[src/rtl/uart_tx_arb.sv]
// Two-requester command arbiter feeding a UART byte transmitter.
// Each 16-bit command is sent high byte first, then an idle gap.
module uart_tx_arb #(
  parameter int IDLE_GAP = 2
) (
  input  logic        clk,
  input  logic        rst,
  input  logic [15:0] req0_cmd,
  input  logic        req0_vld,
  output logic        req0_rdy,
  input  logic [15:0] req1_cmd,
  input  logic        req1_vld,
  output logic        req1_rdy,
  output logic [7:0]  tx_data,
  output logic        tx_vld,
  input  logic        tx_rdy,
  output logic        grant,
  output logic        busy,
  output logic [15:0] cmd_cnt
);

  typedef enum logic [1:0] {
    IDLE,
    SEND_HI,
    SEND_LO,
    GAP
  } state_t;

  localparam logic [3:0] GAP_LOAD =
    4'((IDLE_GAP > 0) ? IDLE_GAP - 1 : 0);

  state_t      state_q, state_d;
  logic        ptr_q, ptr_d;
  logic        grant_q, grant_d;
  logic [15:0] hold_q, hold_d;
  logic [15:0] cnt_q, cnt_d;
  logic [3:0]  gap_q, gap_d;
  logic        pick1;
  logic        idle;

  always_ff @(posedge clk) begin
    if (rst) begin
      state_q <= IDLE;
      ptr_q   <= 1'b0;
      grant_q <= 1'b0;
      hold_q  <= 16'h0000;
      cnt_q   <= 16'h0000;
      gap_q   <= 4'd0;
    end else begin
      state_q <= state_d;
      ptr_q   <= ptr_d;
      grant_q <= grant_d;
      hold_q  <= hold_d;
      cnt_q   <= cnt_d;
      gap_q   <= gap_d;
    end
  end

  // Requester 1 wins when alone or when the pointer favours it.
  always_comb begin
    idle     = (state_q == IDLE);
    pick1    = req1_vld & (~req0_vld | ptr_q);
    req0_rdy = idle & ~rst & req0_vld & ~pick1;
    req1_rdy = idle & ~rst & pick1;
  end

  always_comb begin
    state_d = state_q;
    ptr_d   = ptr_q;
    grant_d = grant_q;
    hold_d  = hold_q;
    cnt_d   = cnt_q;
    gap_d   = gap_q;
    unique case (state_q)
      IDLE: begin
        if (req0_rdy | req1_rdy) begin
          hold_d  = pick1 ? req1_cmd : req0_cmd;
          grant_d = pick1;
          ptr_d   = ~pick1;
          state_d = SEND_HI;
        end
      end
      SEND_HI: begin
        if (tx_rdy) state_d = SEND_LO;
      end
      SEND_LO: begin
        if (tx_rdy) begin
          cnt_d = cnt_q + 16'd1;
          if (IDLE_GAP == 0) begin
            state_d = IDLE;
          end else begin
            state_d = GAP;
            gap_d   = GAP_LOAD;
          end
        end
      end
      GAP: begin
        if (gap_q == 4'd0) state_d = IDLE;
        else gap_d = gap_q - 4'd1;
      end
    endcase
  end

  always_comb begin
    tx_vld  = 1'b0;
    tx_data = 8'h00;
    unique case (state_q)
      SEND_HI: begin
        tx_vld  = 1'b1;
        tx_data = hold_q[15:8];
      end
      SEND_LO: begin
        tx_vld  = 1'b1;
        tx_data = hold_q[7:0];
      end
      default: ;
    endcase
  end

  assign grant   = grant_q;
  assign busy    = ~idle;
  assign cmd_cnt = cnt_q;

endmodule

[config.mk]
export PLATFORM = asap7
export DESIGN_NAME = uart_tx_arb
export DESIGN_NICKNAME = d
export VERILOG_FILES = /design/src/rtl/uart_tx_arb.sv
export SDC_FILE = /design/constraint.sdc
export NUM_CORES = 1
export LEC_CHECK = 0
export ABC_CLOCK_PERIOD_IN_PS = 220
export BUFFER_PORTS_ARGS = -buffer_cell BUFx2_ASAP7_75t_R
export CAP_MARGIN = 15
export CORE_ASPECT_RATIO = 1.2
export CORE_UTILIZATION = 53
export CORNER = BC
export CTS_CLUSTER_DIAMETER = 10
export DETAILED_ROUTE_END_ITERATION = 8
export PLACE_DENSITY = 0.82
export SLEW_MARGIN = 20
export SYNTH_ARGS = -nofsm -noshare
export SYNTH_HDL_FRONTEND = slang
export SYNTH_SLANG_ARGS = --single-unit
[constraint.sdc]
# times in ps, capacitances in fF
create_clock -name clk -period 220 [get_ports clk]
set_input_delay 22 -clock clk [delete_from_list [all_inputs] [get_ports clk]]
set_output_delay 22 -clock clk [all_outputs]
set_load 2 [all_outputs]
======== Word level (Yosys, flattened, before mapping) ========
Index checks and enable logic that the tools add are counted.
W data, S select, Z words.
word-level totals
  bits in registers ....................... 40
  input port bits ......................... 37
  output and inout port bits .............. 29
  word-level logic and storage cells ...... 46
cells by class
  add/sub/neg operators ................... 2
  eq/ne operators ......................... 8
  muxes and demuxes ....................... 11
  bitwise gates (word level) .............. 11
  reduce and logical (&&, ||, !) cells .... 8
operator list
  cell                     count
  $add A16 B1 Y16 const B  1
  $mux W16                 1
  $pmux W8 S2              1
  $mux W2                  4
  $mux W4                  2
  $ne A2 B2 Y1 const B     4
  $pmux W2 S4              1
  $pmux W4 S2              1
  $and A1 B1 Y1            5
  $eq A2 B2 Y1 const B     2
  $logic_not A4 Y1         1
  $not A1 Y1               4
  $reduce_and A2 Y1        2
  $reduce_and A4 Y1        1
  $sub A4 B1 Y4 const B    1
  $reduce_and A3 Y1        1
  $eq A2 B1 Y1 const B     1
  $logic_not A2 Y1         1
  $ne A2 B1 Y1 const B     1
  $or A1 B1 Y1             2
  $reduce_bool A2 Y1       1
  $reduce_or A2 Y1         1
  $mux W1                  1

======== Longest topological paths before layout ========
Gate-level depths: netlist (run 1).
  word-level depth ........................ 8
  mapped depth ............................ 7
  gate-level depth less buffers ........... 5

======== Worst setup path before layout (run 1) ========
OpenSTA, ideal clock, no wires.
  path type ............................... reg2reg
  start point ............................. reg cnt_q[3] (netlist: cmd_cnt[3])
  end point ............................... reg cnt_q[15] (netlist: cmd_cnt[15])
  setup time .............................. 15.2 ps
  arrival ................................. 183.1 ps
  data required time ...................... 204.8 ps
  slack ................................... 21.7 ps
  cell stages (with the launch flop) ...... 6
  buffers on the path ..................... 0
  period minus slack after synthesis ...... 198.3 ps
  path through ............................ DFFHQNx1 OR4x1 OR3x2 OR5x1 OAI21x1 AND3x2
between the ends
  word-level cells in the longest chain between the ends .. 1
RTL lines
  element                   RTL line  source
  start: declaration        36        logic [15:0] cnt_q, cnt_d;
  start signal: assignment  54        cnt_q <= cnt_d;
  $add A16 B1 Y16           88        cnt_d = cnt_q + 16'd1;
No other way between the ends.
A chain may end at the register's enable or synchronous reset.

======== Final worst setup path (run 1) ========
  start point ............................. reg state_q[0]
  end point ............................... out req0_rdy
between the ends
  word-level cells in the longest chain between the ends .. 4
RTL lines
  element                      RTL line  source
  start: declaration           32        state_t state_q, state_d;
  start signal: assignment     50        state_q <= state_d;
  $logic_not A2 Y1             61        idle = (state_q == IDLE);
  $and A1 B1 Y1 (3 in series)  63        req0_rdy = idle & ~rst & req0_vld & ~pick1;
  end: declaration             10        output logic req0_rdy,
No other way between the ends.

==> results of run 1 <==
[how the worst min path moves through the flow]
stage                     start                       to
floorplan           req1_cmd[0]   hold_q[0]$_SDFFE_PP0P_
global placement            rst    gap_q[2]$_SDFFE_PP0P_
detailed placement          rst  cmd_cnt[1]$_SDFFE_PP0P_
CTS                         rst  cmd_cnt[1]$_SDFFE_PP0P_
global route                rst    gap_q[2]$_SDFFE_PP0P_
finish                      rst  cmd_cnt[1]$_SDFFE_PP0P_
[Yosys cell counts (2+ instances only)]
library cell	n	area (um2)
DFFHQNx1	40	11.66
NAND2x1	26	2.274
INVx1	25	1.094
AND2x2	23	2.012
AO21x1	18	1.575
OA211x2	14	1.633
BUFx2	11	0.8019
AND3x1	10	0.8748
OAI22x1	10	1.458
OR3x1	7	0.6124
OA21x2	5	0.5103
OAI21x1	5	0.5832
OR4x1	5	0.5103
OR5x1	4	0.4666
XNOR2x2	4	0.6415
AOI21x1	3	0.3499
OR4x2	3	0.3499
XNOR2x1	3	0.5249
AND3x2	2	0.2041
AOI221x1	2	0.4082
BUFx3	2	0.1750
BUFx6f	2	0.2916
NOR2x1	2	0.1750
OR2x2	2	0.1750
[metrics by stage]
| stage | cell area (um2) | hold WS (ps) | util | total power (uW) | cells |
|---|---|---|---|---|---|
| 2_1_floorplan | 30.33 | 30.13 | - | 425.4 | 236 |
| 4_1_cts | 37.49 | 4.934 | 0.6748 | 647.6 | 365 |
| 3_3_place_gp | 36.13 | 39.43 | 0.6504 | 452.7 | 352 |
| 3_5_place_dp | 36.13 | 39.35 | 0.6504 | 453.3 | 352 |
| 6_report | 37.72 | 6.484 | 0.6790 | 648.3 | 367 |
| 5_1_grt | 37.72 | 4.293 | 0.6790 | 665.6 | 367 |
[kinds of logic after synthesis]
family / after synthesis / share of synthesized area
and+or+nand+nor: 89 / 0.2731
AOI/OAI and AO/OA: 59 / 0.2236
xor gates and xnor gates: 7 / 0.03846
DFF: 40 / 0.3846
buffers and inverters: 41 / 0.08029
[state kept, by name (all words and copies together), names as in the netlist]
name / count
cmd_cnt: 16
hold_q: 16
gap_q: 4
state_q: 2
grant: 1
ptr_q: 1
[power by group]
group | switching (uW) | internal [uW]
Combinational | 67.6 | 69.3
Clock | 92.4 | 108
Sequential | 14.4 | 297
Total | 174 | 474
[critical path, delay by kind of cell, from the launching register on]
family | cells | cell delay [ps]
AND/OR/NAND/NOR | 3 | 67
flip-flops | 1 | 48
buffers and inverters | 2 | 36
[routing by layer]
| layer | part of all wire | track usage | wire [um] | vias up |
|---|---|---|---|---|
| M4 | 0.13 | 0.04334 | 67 | 27 |
| M3 | 0.46 | 0.1364 | 242 | 132 |
| M5 | 0.043 | 0.03980 | 23 | 0 |
| M1 | - | - | - | 946 |
| M7 | 0 | 0 | 0 | - |
| M2 | 0.37 | 0.1512 | 196 | 1166 |
| M6 | 0 | 0 | 0 | 0 |
[repair_timing]
item | 4_1_cts | 5_1_grt
resized for setup | 0 | 1
hold endpoints to repair | 5 | 0
setup buffers | 0 | 2
endpoints found under the setup margin | 0 | 10
hold buffers | 5 | 0
[final cells by class]
cell class                 count  area (um2)  area share
sequential                    40       11.66      0.3092
clock buffer                   8      0.9914     0.02629
timing repair buffer          78       5.861      0.1554
multi-input combinational    155       16.29      0.4318
inverter                      26       1.166     0.03092
tap                           60       1.750     0.04639
==> results.ini, run 1 <==
[outcome]
outcome = finished, final reports clean

[yosys]
ys_async_sr_fraction = 0
synth-seq-area-share = 0.3846
synth_nets = 273
yosys_warnings = 1
ys_seq_elements = 40
synth_cells = 236
avgSynthCellArea_um2 = 0.1285
syn_area_um2 = 30.33
synth_cell_types = 32
ys.flop_type = DFFHQNx1

[route]
antenna_left = 0
num_vias = 2271
routed_wl_um = 529
first_iter_violations = 45
drt_pass1_iterations = 2
drc = 0
vias_per_cell = 6.188
wl_per_cell_um = 1.441

[setup_path]
ff2ff_setup_slack_ps = 19
cp-startpoint = state_q[0]$_SDFFE_PP0P_
worstSetupStartpointType = register
critPathKind = reg2out
critPathMostFrequentCell = AND2x2
reg2reg_to = cmd_cnt[15]$_SDFFE_PP0P_
reg2reg_depth = 5
cp-endpoint = req0_rdy
crit_chain = BUFx3 -> AND2x2 -> AND2x2 -> AND3x1 -> BUFx2
cp.arrival_ps = 192
slowest_delay_ps = 48
crit_fanout = 6
critPathRequiredTime_ps = 198
slowest_stage = DFFHQNx1
cp-end-kind = output pin
r2r_start = cmd_cnt[6]$_SDFFE_PP0P_

[clock_tree]
cts_sinks = 40
cts_tree = done
numCtsBuffers = 5
clk_pin_slew_worst_paths_ps = 27
htree_levels = 2
clock_path_buffers = 2
clock_latency_ps = 40
root_buffer = BUFx2

[die]
die_area_um2 = 91.60
num_rows = 30
die_h_um = 10.29
floorplan.initialDensity = 0.5459
pin_count = 66
core_area_um2 = 55.55
dieWidth_um = 8.905

[sta]
skew_ps = 3.983
min_period_ps = 214.3
setup_slack_ps = 5.666
finalCritPeriodShare = 0.9742
setup_viol = 0
worstMarginPinSlew_ps = 98.42
max_freq_mhz = 4666
slew_headroom = 0.6925
hold_viol_final = 0
slew_viol_final = 0
fin_tns_setup_ps = 0

[run]
maxCapViolations = 0

[min_path]
worstHoldPathCells = 3
min_path_type = in2reg

[placement]
gp_congestion = 0.5367
io_buffer_count = 65
place_ws_ps = 16.87
place_hpwl_um = 401.2

[power_and_ir_drop]
p_leak_uw = 0.02342
powerDensity_nw_per_um2 = 17190
ir_drop_uv = 4555

[layout]
fill_cells = 308
layout-drive-gt1-share = 0.4658
layout_common_cells = 76 x BUFx2, 40 x DFFHQNx1, 25 x INVx1, 25 x NAND2x1, 23 x AND2x2
diodes = 0
final_common_cell = BUFx2
area_delta_synth_final_pct = 24.38
num-nets-final = 343

[global_routing]
track_usage = 0.07481
grt_pass1_vias = 2136
grt-ovfl-total = 0
grt_pass1_wl_um = 888
grt_max_degree = 34

No activity file was read; power rests on OpenSTA's default activity.
==> run 2, diff against run 1 <==
--- a/config.mk
+++ b/config.mk
@@ -9,11 +9,12 @@
 export BUFFER_PORTS_ARGS = -buffer_cell BUFx2_ASAP7_75t_R
 export CAP_MARGIN = 15
 export CORE_ASPECT_RATIO = 1.2
-export CORE_UTILIZATION = 53
+export CORE_UTILIZATION = 55
 export CORNER = BC
+export CTS_BUF_LIST = BUFx2_ASAP7_75t_R
 export CTS_CLUSTER_DIAMETER = 10
 export DETAILED_ROUTE_END_ITERATION = 8
-export PLACE_DENSITY = 0.82
+export PLACE_DENSITY = 0.85
 export SLEW_MARGIN = 20
 export SYNTH_ARGS = -nofsm -noshare
 export SYNTH_HDL_FRONTEND = slang
==> run 2 against run 1 <==
Compared with the run above: non-clock buffer count shrank 5; critical path depth unchanged; first-iteration DRC count fell by 42%; die area down 2.9%; final area decreased by 2.7%; sequential power hardly changed; critical path type unchanged; largest power group unchanged.
==> results.ini, run 2 (synthesis results as in run 1) <==
[die]
die_h_um = 10.13  ; -1.5%
core_area_um2 = 52.85  ; -4.9%
pin_count = 66  ; unchanged
floorplan.initialDensity = 0.5738  ; +0.02787
num_rows = 29  ; -3.3%
dieWidth_um = 8.778  ; -1.4%
die_area_um2 = 88.96  ; -2.9%

[sta]
max_freq_mhz = 4746  ; +1.7%
finalCritPeriodShare = 0.9577  ; -0.01658
slew_headroom = 0.6943  ; +0.001886
slew_viol_final = 0  ; unchanged
skew_ps = 2.921  ; -1.061 ps
fin_tns_setup_ps = 0  ; unchanged
setup_slack_ps = 9.314  ; +3.648 ps
setup_viol = 0  ; unchanged
hold_viol_final = 0  ; unchanged
worstMarginPinSlew_ps = 97.81  ; -0.6035 ps
min_period_ps = 210.7  ; -3.648 ps
rsz0062_at_grt = false

[global_routing]
grt-ovfl-total = 0  ; unchanged
track_usage = 0.08030  ; +0.005482
grt_pass1_vias = 2214  ; +3.7%
grt_pass1_wl_um = 912  ; +2.7%
grt_max_degree = 34  ; unchanged

[route]
routed_wl_um = 554  ; +4.7%
drc = 0  ; unchanged
drt_pass1_iterations = 2  ; unchanged
vias_per_cell = 6.317  ; +2.1%
num_vias = 2255  ; -0.70%
antenna_left = 0  ; unchanged
first_iter_violations = 26  ; -42%
wl_per_cell_um = 1.552  ; +7.7%

[clock_tree]
clock_path_buffers = 2  ; unchanged
clk_pin_slew_worst_paths_ps = 24  ; -3 ps
postCtsSetupBuffers = 0  ; unchanged
cts_tree = done
cts_sinks = 40  ; unchanged
htree_levels = 2  ; unchanged
numCtsBuffers = 5  ; unchanged
root_buffer = BUFx2
clock_latency_ps = 38  ; -2 ps

[setup_path]
crit_fanout = 8  ; +2
cp-end-kind = output pin
critPathRequiredTime_ps = 198  ; about the same
critPathKind = reg2out
worstSetupStartpointType = register
cp.arrival_ps = 189  ; -4 ps

[layout]
num-nets-final = 338  ; -1.5%
final_common_cell = BUFx2
area_delta_synth_final_pct = 21.06
diodes = 0  ; unchanged
layout_common_cells = 71 x BUFx2, 40 x DFFHQNx1, 25 x INVx1
layout-drive-gt1-share = 0.4548  ; -0.01095
fill_cells = 281  ; -8.8%

[min_path]
min_path_type = in2reg

[power_and_ir_drop]
p_leak_uw = 0.02260  ; -3.5%
ir_drop_uv = 3379  ; -26%
powerDensity_nw_per_um2 = 15180  ; -12%

[outcome]
outcome = finished, final reports clean

[placement]
place_hpwl_um = 428.6  ; +6.8%
gp_congestion = 0.5045  ; -6.0%
place_ws_ps = 16.80  ; -0.06770 ps
io_buffer_count = 65  ; unchanged

[run]
maxCapViolations = 0  ; unchanged

-- run 2: cell count changes in the layout (fill, tap and decap cells not counted) --
cell / change
NAND2x1: -1
NAND2x2: +1
BUFx2: -5
BUFx24: -1
BUFx4f: -1
BUFx3: -1
-- run 2: cell type report --
type | instances | area (um2) | share of cell area
multi-input combinational | 155 | 16.34 | 0.4452
sequential | 40 | 11.66 | 0.3177
timing repair buffer | 73 | 5.482 | 0.1493
tap | 58 | 1.691 | 0.04607
inverter | 26 | 1.166 | 0.03177
clock buffer | 5 | 0.3645 | 0.009929
-- run 2: through the flow --
| stage | area, um2 | power (uW) | util | cells | hold slack (ps) |
|---|---|---|---|---|---|
| CTS | 36.60 | 557.7 | 0.6924 | 357 | 0.4902 |
| finish | 36.71 | 557.2 | 0.6946 | 357 | 1.540 |
| detailed placement | 36.16 | 455.6 | 0.6841 | 351 | 41.48 |
| floorplan | 30.33 | 425.4 | - | 236 | 30.13 |
| global placement | 36.16 | 454.7 | 0.6841 | 351 | 40.76 |
| global route | 36.71 | 570.7 | 0.6946 | 357 | 1.178 |
-- run 2: report_power, final --
| part | internal [uW] | switching, uW | leakage (uW) | total [uW] |
|---|---|---|---|---|
| sequential | 297 | 14.6 | 0.00653 | 311 |
| clock | 31.1 | 80.4 | 0.000217 | 111 |
| combinational | 66.9 | 67.6 | 0.0158 | 135 |
| total | 395 | 163 | 0.0226 | 557 |
-- run 2: path summary, 6_finish.rpt --
check	to	startpoint	slack, ps	cells past startpoint
setup / recovery	req0_rdy	state_q[1]$_SDFFE_PP0P_	9	5
hold / removal	hold_q[0]$_SDFFE_PP0P_	req1_cmd[0]	2	3
setup reg to reg	cmd_cnt[15]$_SDFFE_PP0P_	cmd_cnt[6]$_SDFFE_PP0P_	22	5
hold reg to reg	gap_q[3]$_SDFFE_PP0P_	gap_q[3]$_SDFFE_PP0P_	43	2
-- run 2: routing by layer --
layer	wire (um)	track usage	vias up
M1	-	-	933
M2	185	0.1464	1161
M3	265	0.1602	122
M4	62	0.04461	39
M5	40	0.04384	0
M6	0	0	0
M7	0	0	-
-- run 2: what timing repair did --
action	4_1_cts	5_1_grt
setup endpoints to repair	0	7
gates resized for setup	0	2
endpoints found under the hold margin	2	0
hold buffers	1	0
-- run 2: worst max-delay path: stages (launching register included) --
cell	delay, ps
DFFHQNx1	42
BUFx3	22
AND2x2	25
AND2x2	24
AND3x1	19
BUFx2	16
==> run 3, diff against run 2 <==
--- a/config.mk
+++ b/config.mk
@@ -5,16 +5,16 @@
 export SDC_FILE = /design/constraint.sdc
 export NUM_CORES = 1
 export LEC_CHECK = 0
-export ABC_CLOCK_PERIOD_IN_PS = 220
+export ABC_CLOCK_PERIOD_IN_PS = 185
 export BUFFER_PORTS_ARGS = -buffer_cell BUFx2_ASAP7_75t_R
 export CAP_MARGIN = 15
 export CORE_ASPECT_RATIO = 1.2
-export CORE_UTILIZATION = 55
+export CORE_UTILIZATION = 49
 export CORNER = BC
 export CTS_BUF_LIST = BUFx2_ASAP7_75t_R
 export CTS_CLUSTER_DIAMETER = 10
 export DETAILED_ROUTE_END_ITERATION = 8
-export PLACE_DENSITY = 0.85
+export PLACE_DENSITY = 0.8
 export SLEW_MARGIN = 20
 export SYNTH_ARGS = -nofsm -noshare
 export SYNTH_HDL_FRONTEND = slang
==> constraint.sdc (replaced) <==
# times in ps, capacitances in fF
create_clock -name clk -period 185 [get_ports clk]
set_input_delay 18.5 -clock clk [delete_from_list [all_inputs] [get_ports clk]]
set_output_delay 18.5 -clock clk [all_outputs]
set_load 2 [all_outputs]
==> run 3 against run 2 <==
Compared with the run above: the flow now finishes with violations (setup timing); register-to-register slack worse by 28 ps; sequential share of layout area is 2.5 points lower; die area grew 9.6%; first-iteration DRC count grew 58%; largest power group unchanged; wire length is 9.0% higher; global-route usage is 0.087 points lower; non-clock buffer count is 26 higher; clock skew increased by 0.81 ps.
==> results.ini, run 3 (synthesis results as in run 1) <==
[setup_path]
critPathRequiredTime_ps = 215  ; +17 ps
cp.arrival_ps = 222  ; +33 ps
worstSetupStartpointType = register
cp-startpoint = cmd_cnt[3]$_SDFFE_PP0P_
critPathKind = reg2reg
slowest_stage = OR5x1
crit_chain = OR4x1 -> OR3x2 -> OR5x1 -> OAI21x1 -> AND3x2
ff2ff_setup_slack_ps = -7  ; -28 ps
slowest_delay_ps = 45  ; +3 ps
reg2reg_depth = 5  ; unchanged
cp-endpoint = cmd_cnt[15]$_SDFFE_PP0P_
crit_fanout = 5  ; -3
r2r_start = cmd_cnt[3]$_SDFFE_PP0P_
cp-end-kind = register
reg2reg_to = cmd_cnt[15]$_SDFFE_PP0P_

[route]
first_iter_violations = 41  ; +58%
wl_m2_um = 214  ; +16%
wl_per_cell_um = 1.549  ; -0.20%
wl_m4_um = 60  ; -3.2%
drc = 0  ; unchanged
num_vias = 2384  ; +5.7%
vias_per_cell = 6.113  ; -3.2%
m3_length_um = 288  ; +8.7%
antenna_left = 0  ; unchanged
drt_pass1_iterations = 3  ; +1
routed_wl_um = 604  ; +9.0%

[sta]
fin_tns_setup_ps = -11.96  ; -11.96 ps
skew_ps = 3.729  ; +0.8080 ps
worstMarginPinSlew_ps = 65.69  ; -32.12 ps
hold_viol_final = 0  ; unchanged
slew_headroom = 0.7947  ; +0.1004
finalCritPeriodShare = 1.037
min_period_ps = 191.8
setup_slack_ps = -6.780  ; -16.09 ps
slew_viol_final = 0  ; unchanged
setup_viol = 3  ; +3
rsz0062_at_grt = true
max_freq_mhz = 5214

[die]
floorplan.initialDensity = 0.5083  ; -0.06549
die_area_um2 = 97.47  ; +9.6%
num_rows = 31  ; +6.9%
die_h_um = 10.62  ; +4.8%
dieWidth_um = 9.181  ; +4.6%
pin_count = 66  ; unchanged
core_area_um2 = 59.66  ; +13%

[layout]
layout_common_cells = 67 x BUFx2, 40 x DFFHQNx1, 31 x BUFx3
area_delta_synth_final_pct = 31.59
layout-drive-gt1-share = 0.5091  ; +0.05430
num-nets-final = 365  ; +8.0%
stdcell_count = 390  ; +9.2%
diodes = 0  ; unchanged
final_common_cell = BUFx2

[min_path]
min_path_type = in2reg

[global_routing]
grt_max_degree = 34  ; unchanged
grt_pass1_vias = 2391  ; +8.0%
grt-ovfl-total = 0  ; unchanged
grt_pass1_wl_um = 992  ; +8.8%
track_usage = 0.07942  ; -0.0008745

[placement]
gp_congestion = 0.5255  ; +4.2%
place_ws_ps = -5.916  ; -22.72 ps
dp.cells = 369  ; +5.1%
io_buffer_count = 65  ; unchanged
place_hpwl_um = 439.7  ; +2.6%

[clock_tree]
cts_tree = done
clock_path_buffers = 2  ; unchanged
cts_sinks = 40  ; unchanged
htree_levels = 2  ; unchanged
clock_latency_ps = 39  ; about the same
clk_pin_slew_worst_paths_ps = 27  ; +3 ps
numCtsBuffers = 5  ; unchanged
root_buffer = BUFx2

[power_and_ir_drop]
powerDensity_nw_per_um2 = 17700  ; +17%
ir_drop_uv = 4348  ; +29%
p_leak_uw = 0.02689  ; +19%

[outcome]
violations = setup timing
outcome = finished with violations

[run]
maxCapViolations = 0  ; unchanged

[run 3: cell count changes in the layout (fill, tap and decap cells not counted)]
cell,previous run,this run
BUFx2,71,67
BUFx3,6,31
BUFx6f,1,7
INVx1,25,24
INVx2,0,1
INVx4,0,1
NAND2x1,24,23
NAND2x2,2,4
[run 3: how the worst min path moves through the flow]
stage	from	endpoint	slack [ps]	depth (start not counted)
floorplan	req1_cmd[0]	hold_q[0]$_SDFFE_PP0P_	27	2
global placement	req1_cmd[0]	hold_q[0]$_SDFFE_PP0P_	41	3
detailed placement	req1_cmd[1]	hold_q[1]$_SDFFE_PP0P_	41	3
CTS	rst	gap_q[2]$_SDFFE_PP0P_	0.7	3
global route	req0_cmd[0]	hold_q[0]$_SDFFE_PP0P_	7	4
finish	req0_cmd[0]	hold_q[0]$_SDFFE_PP0P_	9	4
[run 3: metal layers]
layer  vias up  share of wire  GRT usage
M1         990              -          -
M2        1221           0.35     0.1524
M3         132           0.48     0.1584
M4          41          0.099    0.03875
M5           0          0.066    0.03942
M6           0              0          0
M7           -              0          0
[run 3: critical path: cells and delay by family (launching register included)]
kind               cells  cell delay (ps)
DFF                    1               42
and+or+nand+nor        4              129
AOI/OAI and AO/OA      1               12
[run 3: power breakdown]
group	internal (uW)	switching, uW	total [uW]	leakage, uW
logic	99.4	88.6	188	0.0201
clock network	45.3	103	148	0.000294
registers	353	17.6	370	0.00653
[run 3: timing repair]
item / 4_1_cts / 5_1_grt
setup buffers: 3 / 4
endpoints found under the setup margin: 12 / 17
resized for setup: 17 / 6
endpoints found under the hold margin: 2 / 1
hold buffers: 4 / 1
cloned: 2 / 0
pin swaps: 3 / 9
[run 3: layout make-up]
type	instances	area (um2)
Clock buffer	6	0.4374
Inverter	26	1.210
Clock inverter	1	0.05832
Timing Repair Buffer	99	8.179
Fill cell	330	19.76
Multi-Input combinational cell	156	16.55
Sequential cell	40	11.66
Tap cell	62	1.808
[run 3: per-stage QoR]
stage          hold slack [ps]    util  instance area, um2  total power (uW)
2_1_floorplan            26.63       -               30.34             506.2
3_3_place_gp             40.81  0.6307               37.63             548.1
3_5_place_dp             41.09  0.6307               37.63             549.5
4_1_cts                 0.6774  0.6593               39.34             703.2
5_1_grt                  7.232  0.6689               39.91             727.1
6_report                 8.552  0.6689               39.91             706.4
